### src/rtl/aud_i2s_tx_if.sv
// Byte stream from the SD reader into the I2S output stage.
// Valid/ready handshake: a byte moves when ByteValid && ByteReady.
interface aud_i2s_tx_if;
    logic [7:0] ByteData;
    logic       ByteValid;
    logic       ByteReady;

    modport master (output ByteData, output ByteValid, input ByteReady);
    modport slave  (input ByteData, input ByteValid, output ByteReady);
endinterface

### src/rtl/aud_i2s_tx.sv
// Audio output stage: packs SD reader bytes into 16-bit stereo frames,
// buffers them in a register FIFO and serialises them as Philips I2S.
module aud_i2s_tx #(
    parameter int unsigned CLK_DIV    = 8,
    parameter int unsigned FIFO_DEPTH = 16,
    parameter int unsigned LVL_W      = 5
) (
    input  logic             MasterCLK,
    input  logic             Reset,
    aud_i2s_tx_if.slave      byte_if,
    input  logic             Enable,
    output logic             I2S_CLK,
    output logic             I2S_WS,
    output logic             I2S_DATA,
    output logic [LVL_W-1:0] FifoLevel,
    output logic             Underrun
);
    localparam int unsigned AW    = $clog2(FIFO_DEPTH);
    localparam int unsigned DIV_W = (CLK_DIV > 1) ? $clog2(CLK_DIV) : 1;

    logic [1:0]       bcnt;
    logic [7:0]       b0, b1, b2;
    logic [31:0]      mem [FIFO_DEPTH];
    logic [AW-1:0]    wr_ptr, rd_ptr;
    logic [DIV_W-1:0] div_cnt;
    logic [4:0]       slot;
    logic [31:0]      sh;

    logic accept, push, pop, div_tc, slot_tick, wrap;
    logic [4:0] slot_nxt;

    assign byte_if.ByteReady = (FifoLevel != LVL_W'(FIFO_DEPTH));

    always_comb begin
        accept    = byte_if.ByteValid && byte_if.ByteReady;
        push      = accept && (bcnt == 2'd3);
        div_tc    = (div_cnt == DIV_W'(CLK_DIV - 1));
        slot_tick = Enable && div_tc && I2S_CLK;
        wrap      = slot_tick && (slot == 5'd31);
        pop       = wrap && (FifoLevel != '0);
        slot_nxt  = slot + 5'd1;
    end

    // Storage has no reset; pointers and level define what is valid.
    always_ff @(posedge MasterCLK) begin
        if (push)
            mem[wr_ptr] <= {b1, b0, byte_if.ByteData, b2};
    end

    always_ff @(posedge MasterCLK) begin
        if (Reset) begin
            bcnt      <= '0;
            b0        <= '0;
            b1        <= '0;
            b2        <= '0;
            wr_ptr    <= '0;
            rd_ptr    <= '0;
            FifoLevel <= '0;
            Underrun  <= 1'b0;
            div_cnt   <= '0;
            I2S_CLK   <= 1'b0;
            I2S_WS    <= 1'b0;
            I2S_DATA  <= 1'b0;
            slot      <= 5'd31;
            sh        <= '0;
        end else begin
            if (accept) begin
                bcnt <= bcnt + 2'd1;
                case (bcnt)
                    2'd0:    b0 <= byte_if.ByteData;
                    2'd1:    b1 <= byte_if.ByteData;
                    2'd2:    b2 <= byte_if.ByteData;
                    default: ;
                endcase
            end
            if (push)
                wr_ptr <= wr_ptr + AW'(1);
            if (pop)
                rd_ptr <= rd_ptr + AW'(1);
            case ({push, pop})
                2'b10:   FifoLevel <= FifoLevel + LVL_W'(1);
                2'b01:   FifoLevel <= FifoLevel - LVL_W'(1);
                default: ;
            endcase
            Underrun <= wrap && (FifoLevel == '0);

            if (!Enable) begin
                div_cnt  <= '0;
                I2S_CLK  <= 1'b0;
                I2S_WS   <= 1'b0;
                I2S_DATA <= 1'b0;
                slot     <= 5'd31;
                sh       <= '0;
            end else begin
                div_cnt <= div_tc ? '0 : div_cnt + DIV_W'(1);
                if (div_tc)
                    I2S_CLK <= ~I2S_CLK;
                if (slot_tick) begin
                    // sh[31] carries the bit one slot late, so slot 0 emits
                    // the previous frame's right LSB before the reload.
                    slot     <= slot_nxt;
                    I2S_WS   <= slot_nxt[4];
                    I2S_DATA <= sh[31];
                    if (wrap)
                        sh <= pop ? mem[rd_ptr] : '0;
                    else
                        sh <= {sh[30:0], 1'b0};
                end
            end
        end
    end
endmodule

### src/flat_wrapper.sv
// flat-port wrapper written by rule: the top's interface ports become plain ports
module aud_i2s_tx_flat 
#(
    parameter int unsigned CLK_DIV    = 8,
    parameter int unsigned FIFO_DEPTH = 16,
    parameter int unsigned LVL_W      = 5
)
  (MasterCLK, Reset, Enable, I2S_CLK, I2S_WS, I2S_DATA, FifoLevel, Underrun, byte_if_ByteData, byte_if_ByteValid, byte_if_ByteReady);
  aud_i2s_tx_if byte_if_i ();
  input  logic MasterCLK;
  input  logic Reset;
  input  logic Enable;
  output logic I2S_CLK;
  output logic I2S_WS;
  output logic I2S_DATA;
  output logic [LVL_W-1:0] FifoLevel;
  output logic Underrun;
  input wire logic [$bits(byte_if_i.ByteData)-1:0] byte_if_ByteData;
  input wire logic [$bits(byte_if_i.ByteValid)-1:0] byte_if_ByteValid;
  output wire logic [$bits(byte_if_i.ByteReady)-1:0] byte_if_ByteReady;
  assign byte_if_i.ByteData = byte_if_ByteData;
  assign byte_if_i.ByteValid = byte_if_ByteValid;
  assign byte_if_ByteReady = byte_if_i.ByteReady;
  aud_i2s_tx #(.CLK_DIV(CLK_DIV), .FIFO_DEPTH(FIFO_DEPTH), .LVL_W(LVL_W)) u_core (.MasterCLK(MasterCLK), .Reset(Reset), .byte_if(byte_if_i), .Enable(Enable), .I2S_CLK(I2S_CLK), .I2S_WS(I2S_WS), .I2S_DATA(I2S_DATA), .FifoLevel(FifoLevel), .Underrun(Underrun));
endmodule
### config.mk
export PLATFORM = asap7
export DESIGN_NAME = aud_i2s_tx_flat
export DESIGN_NICKNAME = d
export VERILOG_FILES = /design/src/rtl/aud_i2s_tx_if.sv /design/src/rtl/aud_i2s_tx.sv /design/src/flat_wrapper.sv
export SDC_FILE = /design/constraint.sdc
export NUM_CORES = 1
export LEC_CHECK = 0
export BUFFER_PORTS_ARGS = -buffer_cell BUFx4_ASAP7_75t_R
export CAP_MARGIN = 20
export CELL_PAD_IN_SITES_DETAIL_PLACEMENT = 1
export CELL_PAD_IN_SITES_GLOBAL_PLACEMENT = 1
export CORE_AREA = 3 3 27.4 39.7
export CORNER = TC
export CTS_CLUSTER_SIZE = 28
export DETAILED_ROUTE_END_ITERATION = 12
export DIE_AREA = 0 0 30.4 42.7
export PLACE_DENSITY = 0.75
export SYNTH_ARGS = -nofsm -noshare
export SYNTH_HDL_FRONTEND = slang
export SYNTH_SLANG_ARGS = --single-unit
### constraint.sdc
# times in ps, capacitances in fF
create_clock -name MasterCLK -period 1090 [get_ports MasterCLK]
set_input_delay 109 -clock MasterCLK [delete_from_list [all_inputs] [get_ports MasterCLK]]
set_output_delay 109 -clock MasterCLK [all_outputs]
set_load 2 [all_outputs]
# [Word-level counts from Yosys, hierarchy flattened]
# Memories as Yosys holds them, arrays and structs flattened. A register that Yosys moved wholly into a read port is not among the register bits.
# Index checks and enable logic that the tools add are counted.
[totals] n_memories=1 out_inout_bits=10 ramBits=512 mem_bits_ro=0 wordCells=55 latch_bits=0 input_bits=12 regBits=83
[mem_list] memory="u_core.mem" depth=16 word_bits=32 rd=1 rd_clocked_by_memory_dff=1 write_ports=1 line_no="aud_i2s_tx.sv:23" rtl="logic [31:0] mem [FIFO_DEPTH];"
[op_classes] bitwise_logic=2 n_addsub=7 mul=0 eq_ne=8 shift=0 n_mux=7 reduce_logical=16 n_div=0 order_cmp=0
[ops] operator="two-way mux 32 bit" n=2
[ops] operator="adder 5 x 1 -> 5 bit, second input constant" n=2
[ops] operator="one-hot mux 5 bit (2 select lines)" n=1
[ops] operator="adder 4 x 1 -> 4 bit, second input constant" n=2
[ops] operator="two-way mux 4 bit" n=2
[ops] operator="logical AND 1 bit" n=7
[ops] operator="equality test 2 bit, second input constant" n=3
[ops] operator="AND reduction 2 bit" n=3
[ops] operator="equality test 5 bit, second input constant" n=1
[ops] operator="zero test 5 bit" n=1
[ops] operator="inequality test 5 bit, second input constant" n=1
[ops] operator="nonzero test 5 bit" n=1
[ops] operator="subtractor 5 x 1 -> 5 bit, second input constant" n=1
[ops] operator="equality test 2 x 1 -> 1 bit, second input constant" n=2
[ops] operator="adder 3 x 1 -> 3 bit, second input constant" n=1
[ops] operator="equality test 3 bit, second input constant" n=1
[ops] operator="OR reduction 3 bit" n=1
[ops] operator="adder 2 x 1 -> 2 bit, second input constant" n=1
[ops] operator="zero test 2 bit" n=1
[ops] operator="two-way mux 1 bit" n=2
[ops] operator="inverter 1 bit" n=2
[ops] operator="nonzero test 2 bit" n=1
[ops] operator="OR reduction 2 bit" n=1

# [Longest topological paths before layout]
# Gate-level depths: netlist of the first run.
[logic_depth] word_depth=7 mapped_depth=13 ltp_nobuf=11

# [Least setup slack after synthesis of the first run]
# OpenSTA, ideal clock, no wires.
[synth_path] kind="input port to flip-flop" startpoint="in Enable" endpoint="reg u_core.FifoLevel[3]" path_stages=13 setup_time_ps=17.2 arrival_time_ps=413.8 slack_ps=659.0 required_ps=1072.8 path_buffers=2 cell_sequence="BUFx2 -> INVx1 -> OR5x1 -> BUFx3 -> NOR2x2 -> FAx1 -> INVx1 -> FAx1 -> INVx1 -> NAND2x1 -> OA21x2 -> XNOR2x2 -> AND2x2"
[synth_between] elab_chain_cells=6 elab_cells_between_ends=8 cone_classes="2 x eq/ne; 1 x mux; 5 x reduce/logical"
[synth_lines] item="start, declared" line_no="flat_wrapper.sv:12" rtl="input logic Enable;"
[synth_lines] item="logical AND 1 bit * (2 in a row)" line_no="aud_i2s_tx.sv:38" rtl="slot_tick = Enable && div_tc && I2S_CLK;"
[synth_lines] item="logical AND 1 bit *" line_no="aud_i2s_tx.sv:39" rtl="wrap = slot_tick && (slot == 5'd31);"
[synth_lines] item="logical AND 1 bit *" line_no="aud_i2s_tx.sv:40" rtl="pop = wrap && (FifoLevel != '0);"
[synth_lines] item="equality test 2 x 1 -> 1 bit or equality test 2 bit (tied branches)" line_no="aud_i2s_tx.sv:80" rtl="case ({push, pop})"
[synth_lines] item="one-hot mux 5 bit (2 select lines) or nonzero test 2 bit (tied branches)"
[synth_lines] item="end signal, assigned" line_no="aud_i2s_tx.sv:81" rtl="2'b10: FifoLevel <= FifoLevel + LVL_W'(1);"
[synth_lines] item="end signal, assigned" line_no="aud_i2s_tx.sv:82" rtl="2'b01: FifoLevel <= FifoLevel - LVL_W'(1);"
[synth_lines] item="end, declared" line_no="aud_i2s_tx.sv:15" rtl="output logic [LVL_W-1:0] FifoLevel,"
# Every way passes the cells marked *; elsewhere a longest branch is shown, timed or not.
# A chain may end at the register's enable or synchronous reset.

==> results of run 1 <==
## registers in the layout, summed over array words and instances (netlist names), 3 cells and up, named ones only
name,count
u_core.slot,5
u_core.wr_ptr,4
u_core.FifoLevel,5
u_core.div_cnt,3
u_core.rd_ptr,4
u_core.sh,32
u_core.b0,8
u_core.mem,512
u_core.b1,8
u_core.b2,8
## cell usage after synthesis (4+ instances only)
cell,number,share of area (%)
DFFHQNx1,599,43
NAND2x1,527,11
AOI21x1,377,11
AND3x1,335,7.2
BUFx2,275,4.9
OA21x2,189,4.8
INVx1,170,1.8
OA211x2,163,4.7
AO21x1,73,1.6
AO33x2,61,2.2
AND2x2,60,1.3
OR4x1,36,0.91
OAI21x1,26,0.75
BUFx3,25,0.54
AO32x1,20,0.58
OAI22x1,20,0.72
BUFx6f,17,0.61
OR3x1,10,0.22
NAND2x2,8,0.29
NOR2x1,8,0.17
OR2x2,8,0.17
XNOR2x2,6,0.24
BUFx4f,4,0.12
XOR2x2,4,0.16
## metal layers
layer  global-route usage [%]  vias up  wire length (um)
M1                          -     9974                 -
M2                       19.5    16000              3710
M3                       22.7     1344              5860
M4                       1.06      134               760
M5                       1.24        0               164
M6                          0        0                 0
M7                          0        -                 0
## metrics by stage
step                      utilization (%)  total power, uW  cells  cell area [um^2]
after global placement               44.4              822   3052               394
after CTS                            45.9             1270   3108               408
after floorplan                         -              811   3041               405
after global routing                 46.0             1300   3109               408
final                                46.0             1270   3109               408
after detailed placement             44.4              823   3052               394
## final cells by class
cell class	instances	area share, %
timing repair buffer	65	1.68
tap	270	1.93
multi-input combinational	1948	48.4
sequential	599	42.8
clock inverter	10	0.254
clock buffer	46	3.02
inverter	171	1.85
## logic make-up (layout without fill, tap and decap cells)
kind of cell / Yosys count / after routing / share of synthesized area, %
flip-flops: 599 / 599 / 43.1
adder cells (fa/ha/maj): 2 / 2 / 0.101
AO/OA/AOI/OAI: 932 / 932 / 26.2
AND/OR/NAND/NOR: 1004 / 1004 / 22.0
XOR/XNOR: 10 / 10 / 0.396
buffers and inverters: 494 / 292 / 8.19
## cell usage in the layout (no fill, tap or decap), types with 3 or more instances in the layout
master    synthesis  final
DFFHQNx1        599    598
NAND2x1         527    527
AOI21x1         377    377
AND3x1          335    335
OA21x2          189    189
INVx1           170    168
OA211x2         163    163
AO21x1           73     73
AO33x2           61     61
AND2x2           60     60
OR4x1            36     36
BUFx3            25     35
BUFx16f           0     28
OAI21x1          26     26
BUFx4             0     21
OAI22x1          20     20
AO32x1           20     20
OR3x1            10     10
NAND2x2           8      8
NOR2x1            8      8
OR2x2             8      8
BUFx4f            4      8
INVx3             0      8
BUFx6f           17      7
XNOR2x2           6      6
XOR2x2            4      4
BUFx24            0      4
OR5x1             3      3
AND2x4            3      3
AOI211x1          3      3
BUFx8             0      3
BUFx10            0      3
## path summary, 6_finish.rpt
path | startpoint | end | cells after the start
worst min-delay path | u_core.mem[9][0]$_DFFE_PP_ | u_core.mem[9][0]$_DFFE_PP_ | 1
worst max register to register | flop | u_core.sh[22]$_SDFFE_PP0P_ | 7
worst max-delay path | flop | u_core.sh[22]$_SDFFE_PP0P_ | 7
worst min register to register | u_core.mem[9][0]$_DFFE_PP_ | u_core.mem[9][0]$_DFFE_PP_ | 1
## report_power, final
group          leakage, uW  switching (uW)  total, uW  internal, uW
clock network       0.0200             233        474           241
logic                0.260            37.4       94.0          56.4
registers            0.128            26.1        705           679
total                0.409             297       1270           976
==> results.cfg, run 1 <==
[clock_tree]
cts_sinks = 599
cts_max_level = 1
cts.reportedPaths.clkPinSlew_ps = 24
cts_hold_buf = 0
clock_path_buffers = 3
clk_latency_ps = 108
cts_tree = done
cts_buffers = 30
cts_setup_buffers = 0
cts_root_buf = BUFx8
cts_resized = 0

[cells_and_area]
antenna_cells = 0
syn2layout_area_growth_pct = 0.608
regArea_um2 = 175
n_fill_cell = 5238
nets = 2829
drive_gt1_share_pct = 22.2
multi_input_area_um2 = 198

[setup_path]
crit_slowest_cell = DFFHQNx3
endpoint_kind = flop
slowest_delay_ps = 121
critPathKind = reg2reg
crit_fanout = 80
cp_num_buf_inv = 2
crit_chain = INVx4, BUFx6f, NAND2x1, OA211x2, OR4x1, AO21x1, AO32x1
cp_top_family = buffers and inverters
cp.required_ps = 1183
startpoint_type = flop
reg2reg_slack_ps = 485
critPathArrivalTime_ps = 698

[grt]
grt_max_degree = 124
grt_pass1_wl_um = 15400
grt_pass1_vias = 25900
gr-usage-all-layers_pct = 9.37
grt_overflow = 0

[timing]
rsz0062_at_grt = false
hold_viol = 0
clock.fmax_mhz = 1650
drv_slew = 0
setup_violations = 0
fin_ws_ps = 485
setup_tns_ps = 0
finalWorstPathRequiredPeriod_ps = 605
whs_ps = 52.4
tightest_slew_ps = 317
fin_worst_skew_ps = 12.6
fin_crit_sh_pct = 55.5
relSlewSlack_pct = 0.945

[die]
initial_utilization_pct = 45.7
die_h_um = 42.7
num_rows = 135
die_x_um = 30.4
io_pins = 22
die-area_um2 = 1300
core_area_um2 = 888

[yosys]
synthCells = 3041
syn_nets = 3055
ys_warn_count = 1
yosysSeqAreaShare_pct = 43.1
synth_area_um2 = 405
ys_async_sr_fraction_pct = 0
syn_area_per_cell_um2 = 0.133
yosys_most_used_dff = DFFHQNx1
ys_types = 34
ys_ff_latch = 599

[hold_path]
min_path_type = reg2reg

[placement]
hpwl_um = 5980
pre_cts_ws_ps = 476
numPortBuffers = 21
place.gp.congestion = 0.561

[detailed_routing]
drt_iter0_drc = 595
via_count = 27400
wl_per_cell_um = 3.38
postRouteAntennaNets = 0
dr.pass1.iters = 6
drc = 0
routed_via_density = 8.82
routed_wl_um = 10500

[status]
outcome = finished clean

[pwr]
power.leakage_uw = 0.409
ir_worst_vdd_mv = 1.76
p_per_area_nw_per_um2 = 3120

[run]
max-cap-violations = 0
Power figures use the tool's default switching activity.
==> run 2, diff against run 1 <==
==> constraint.sdc (replaced) <==
# times in ps, capacitances in fF
create_clock -name MasterCLK -period 560 [get_ports MasterCLK]
set_input_delay 56 -clock MasterCLK [delete_from_list [all_inputs] [get_ports MasterCLK]]
set_output_delay 56 -clock MasterCLK [all_outputs]
set_load 2 [all_outputs]
==> run 2 against run 1 <==
Global-route usage decreased by 0.16 points. Maximum frequency increased by 33%. Final cell count increased by 1.1%. Count of clock-buffer cells in the layout increased by 5. Combinational power increased by 100%. Critical path depth decreased by 1. Cell area increased by 0.83%. Register-to-register slack got worse by 380 ps. Non-clock buffer count increased by 34. Flip-flop and latch count unchanged. Die area unchanged. Wire length decreased by 1.7%. Largest cell class unchanged.
==> results.cfg, run 2 (synthesis results as in run 1) <==
[cells_and_area]
nets = 2863
layout_commonest_cell = DFFHQNx1
largest_register_ffs = 512
regMostFlops = u_core.mem
drive_gt1_share_pct = 23.1
final_cell_mix = DFFHQNx1 (598), NAND2x1 (527), AOI21x1 (377), AND3x1 (335), OA21x2 (189)
syn2layout_area_growth_pct = 1.44
antenna_cells = 0
top_regs = u_core.mem x512, u_core.sh x32

[pwr]
ir_worst_vdd_mv = 2.94
p_per_area_nw_per_um2 = 6070
power_uw = 2500
power.leakage_uw = 0.416

[status]
outcome = finished clean

[timing]
drv_slew = 0
relSlewSlack_pct = 6.87
rsz0062_at_grt = false
setup_tns_ps = 0
finalWorstPathRequiredPeriod_ps = 455
clock.fmax_mhz = 2200
fin_worst_skew_ps = 13.5
fin_crit_sh_pct = 81.2
hold_viol = 0
setup_violations = 0
tightest_slew_ps = 298

[setup_path]
crit_start = u_core.FifoLevel[2]$_SDFFE_PP0P_
critPathArrivalTime_ps = 538
cp.required_ps = 643
endpoint_kind = flop
reg2reg_slack_ps = 105
worstReg2RegStart = u_core.FifoLevel[2]$_SDFFE_PP0P_
critPathKind = reg2reg
startpoint_type = flop
crit_fanout = 42

[clock_tree]
cts.reportedPaths.clkPinSlew_ps = 20
cts_sinks = 599
cts_max_level = 1
cts_tree = done
cts_buffers = 30
cts_root_buf = BUFx8
clock_path_buffers = 3
cts_resized = 0
cts_setup_buffers = 0
clk_latency_ps = 108

[die]
die-area_um2 = 1300
die_h_um = 42.7
num_rows = 135
initial_utilization_pct = 45.7
core_area_um2 = 888
io_pins = 22
die_x_um = 30.4

[detailed_routing]
drt_iter0_drc = 643
wl_per_cell_um = 3.28
drc = 0
wl_m2_um = 3640
routed_via_density = 8.77
via_count = 27600
postRouteAntennaNets = 0
dr.pass1.iters = 4
routed_wl_um = 10300
route.m3.wl_um = 5800
m4_length_um = 683

[hold_path]
min_path_type = in2reg
worstHoldStart = byte_if_ByteData[1]

[grt]
grt_max_degree = 115
gr-usage-all-layers_pct = 9.22
grt_overflow = 0
grt_pass1_vias = 26000
grt_pass1_wl_um = 15200

[run]
max-cap-violations = 0

[placement]
place.gp.congestion = 0.575
hpwl_um = 6340
numPortBuffers = 21
[run 2: changes by cell type in the layout (fill, tap and decap cells not counted), sizes merged]
cell	delta
INV	-5
BUF	+39
[run 2: per-stage QoR]
step           util [%]  cell area (um^2)  cells  worst slack, ps  hold WS (ps)
2_1_floorplan         -               405   3041              143          50.6
3_3_place_gp       44.7               397   3080              110          52.2
3_5_place_dp       44.7               397   3080              116          52.3
4_1_cts            46.3               411   3143              119          1.66
5_1_grt            46.3               411   3143              102          1.24
6_report           46.3               411   3143              105          9.55
[run 2: layer usage]
| layer | GRT usage [%] | part of all wire [%] |
|---|---|---|
| M3 | 22.4 | 56 |
| M5 | 1.38 | 1.9 |
| M7 | 0 | 0 |
| M4 | 0.915 | 6.6 |
| M2 | 19.1 | 35 |
| M6 | 0 | 0 |
[run 2: layout make-up]
cell class                      count  area (um^2)
Sequential cell                   599          175
Tap cell                          270         7.87
Fill cell                        5279          476
Clock inverter                      5        0.642
Clock buffer                       51         13.0
Timing Repair Buffer               99         9.91
Inverter                          171         7.55
Multi-Input combinational cell   1948          198
[run 2: path summary, 6_finish.rpt]
kind	endpoint	depth (start not counted)
setup reg to reg	u_core.mem[12][22]$_DFFE_PP_	6
setup / recovery	u_core.mem[12][22]$_DFFE_PP_	6
hold reg to reg	u_core.mem[7][24]$_DFFE_PP_	1
hold / removal	u_core.mem[8][9]$_DFFE_PP_	2
[run 2: what timing repair did]
item	in CTS	in global routing
endpoints found under the hold margin	75	0
endpoints found under the setup margin	0	0
hold buffers	7	0
[run 2: worst max-delay path, stage by stage (launching register included)]
cell and delay [ps]:
DFFHQNx1 68, AND4x2 48, AO21x1 49, NOR2x1 86, BUFx3 62, AND3x1 47
AOI21x1 15
[run 2: power breakdown]
| part | leakage, uW | total (uW) | switching, uW | internal, uW |
|---|---|---|---|---|
| sequential | 0.128 | 1370 | 49.8 | 1320 |
| combinational | 0.267 | 192 | 80.6 | 111 |
| clock | 0.0205 | 934 | 446 | 488 |
| total | 0.416 | 2500 | 577 | 1920 |
==> run 3, diff against run 2 <==
==> constraint.sdc (replaced) <==
# times in ps, capacitances in fF
create_clock -name MasterCLK -period 440 [get_ports MasterCLK]
set_input_delay 44 -clock MasterCLK [delete_from_list [all_inputs] [get_ports MasterCLK]]
set_output_delay 44 -clock MasterCLK [all_outputs]
set_load 2 [all_outputs]
==> run 3 against run 2 <==
The run now ends with slew limit, setup timing unresolved. Worst setup slack lost 120 ps. Via count grew 3.2%. Non-clock buffer count grew 38. Flip-flop and latch count is the same. Sequential power grew 27%. Critical path type unchanged.
==> results.cfg, run 3 (synthesis results as in run 1) <==
[timing]
drv_slew = 39
setup_violations = 4
fin_worst_skew_ps = 12.7
fin_ws_ps = -16.0
tightest_slew_ps = 334
finalWorstPathRequiredPeriod_ps = 456
clock.fmax_mhz = 2190
fin_crit_sh_pct = 104
relSlewSlack_pct = -4.29
hold_viol = 0
rsz0062_at_grt = false

[die]
die_x_um = 30.4
io_pins = 22
num_rows = 135
die-area_um2 = 1300
initial_utilization_pct = 45.7
core_area_um2 = 888
die_h_um = 42.7

[grt]
gr-usage-all-layers_pct = 9.73
grt_pass1_vias = 26400
grt_pass1_wl_um = 15800
grt_max_degree = 102
grt_overflow = 0

[setup_path]
r2r-end = u_core.sh[27]$_SDFFE_PP0P_
cp_top_family = compound AO/OA/AOI/OAI gates
endpoint_kind = flop
critPathKind = reg2reg
slowest_delay_ps = 99
reg2reg_slack_ps = -16
startpoint_type = flop
cp_num_buf_inv = 1
critPathArrivalTime_ps = 546
crit_fanout = 101
cp.required_ps = 530
crit_chain = BUFx24, OA211x2, OR4x1, AO21x1, AO32x1
ff2ff_path_depth = 5
crit_slowest_cell = DFFHQNx3

[cells_and_area]
regMostFlops = u_core.mem
antenna_cells = 0
largest_register_ffs = 512
nets = 2900
top_regs = u_core.mem x512, u_core.sh x32
final_cell_mix = DFFHQNx1 (598), NAND2x1 (527), AOI21x1 (377), AND3x1 (335), OA21x2 (189)
drive_gt1_share_pct = 24.0
syn2layout_area_growth_pct = 2.29
final_util_pct = 46.7
layout_commonest_cell = DFFHQNx1

[hold_path]
min_path_type = in2reg
holdPathEnd = u_core.mem[5][8]$_DFFE_PP_
worstHoldStart = byte_if_ByteData[0]
holdPathStages = 3

[detailed_routing]
drt_iter0_drc = 647
wl_per_cell_um = 3.44
routed_wl_um = 10900
drc = 0
dr.pass1.iters = 4
via_count = 28500
routed_via_density = 8.96
postRouteAntennaNets = 0

[clock_tree]
cts_setup_buffers = 0
cts_buffers = 29
cts_root_buf = BUFx8
clock_path_buffers = 3
cts.reportedPaths.clkPinSlew_ps = 26
cts_tree = done
cts_sinks = 599
cts_max_level = 1
clk_latency_ps = 107
cts_resized = 0

[placement]
place.gp.congestion = 0.574
hpwl_um = 6680
numPortBuffers = 21

[run]
max-cap-violations = 0

[status]
failed_checks = slew limit, setup timing
outcome = finished, violations left

[pwr]
p_per_area_nw_per_um2 = 7500
ir_worst_vdd_mv = 3.28
power_uw = 3110
power.leakage_uw = 0.426
-- run 3: cell type report --
type | count | area (um^2)
Fill cell | 5332 | 473
Multi-Input combinational cell | 1948 | 198
Sequential cell | 599 | 175
Timing Repair Buffer | 137 | 14.5
Clock buffer | 44 | 11.7
Tap cell | 270 | 7.87
Inverter | 171 | 7.55
Clock inverter | 7 | 0.816
-- run 3: worst register-to-register path, stage by stage (launching register included) --
cell	delay, ps
DFFHQNx3	99
BUFx24	49
OA211x2	192
OR4x1	45
AO21x1	27
AO32x1	32
-- run 3: stage by stage --
stage	hold WS [ps]	setup slack, ps	instance area [um^2]	TNS, ps	std cells
CTS	0.800	43.9	415	0	3176
global placement	51.9	47.2	402	0	3115
floorplan	50.6	22.7	405	0	3041
finish	6.60	-16.0	415	-45.3	3176
detailed placement	52.6	49.4	402	0	3115
global route	0.131	17.8	415	0	3176
-- run 3: layer usage --
layer	part of all wire (%)	GRT usage [%]	wire, um
M7	0	0	0
M6	0	0	0
M5	2.0	1.49	217
M4	8.3	1.14	910
M3	56	23.4	6060
M2	34	20.2	3730
-- run 3: repair_timing --
action,in CTS,in global routing
endpoints found under the hold margin,157,0
setup endpoints to repair,0,0
hold buffers,10,0
-- run 3: how the worst max path moves through the flow --
| stage | startpoint | endpoint | slack (ps) | depth (start not counted) |
|---|---|---|---|---|
| 6_report | flop | u_core.sh[27]$_SDFFE_PP0P_ | -16 | 5 |
| 3_5_place_dp | u_core.FifoLevel[2]$_SDFFE_PP0P_ | u_core.mem[2][21]$_DFFE_PP_ | 49 | 8 |
| 2_1_floorplan | u_core.div_cnt[0]$_SDFF_PP0_ | u_core.FifoLevel[3]$_SDFFE_PP0P_ | 23 | 13 |
| 3_3_place_gp | u_core.slot[0]$_SDFFE_PP1P_ | u_core.FifoLevel[3]$_SDFFE_PP0P_ | 47 | 11 |
| 5_1_grt | flop | u_core.sh[27]$_SDFFE_PP0P_ | 18 | 5 |
| 4_1_cts | u_core.FifoLevel[2]$_SDFFE_PP0P_ | u_core.mem[0][21]$_DFFE_PP_ | 44 | 8 |
-- run 3: power by group --
group	switching, uW	leakage [uW]	total, uW	internal (uW)
Clock	560	0.0189	1130	567
Combinational	97.4	0.279	240	142
Sequential	63.3	0.128	1740	1680
Total	721	0.426	3110	2390
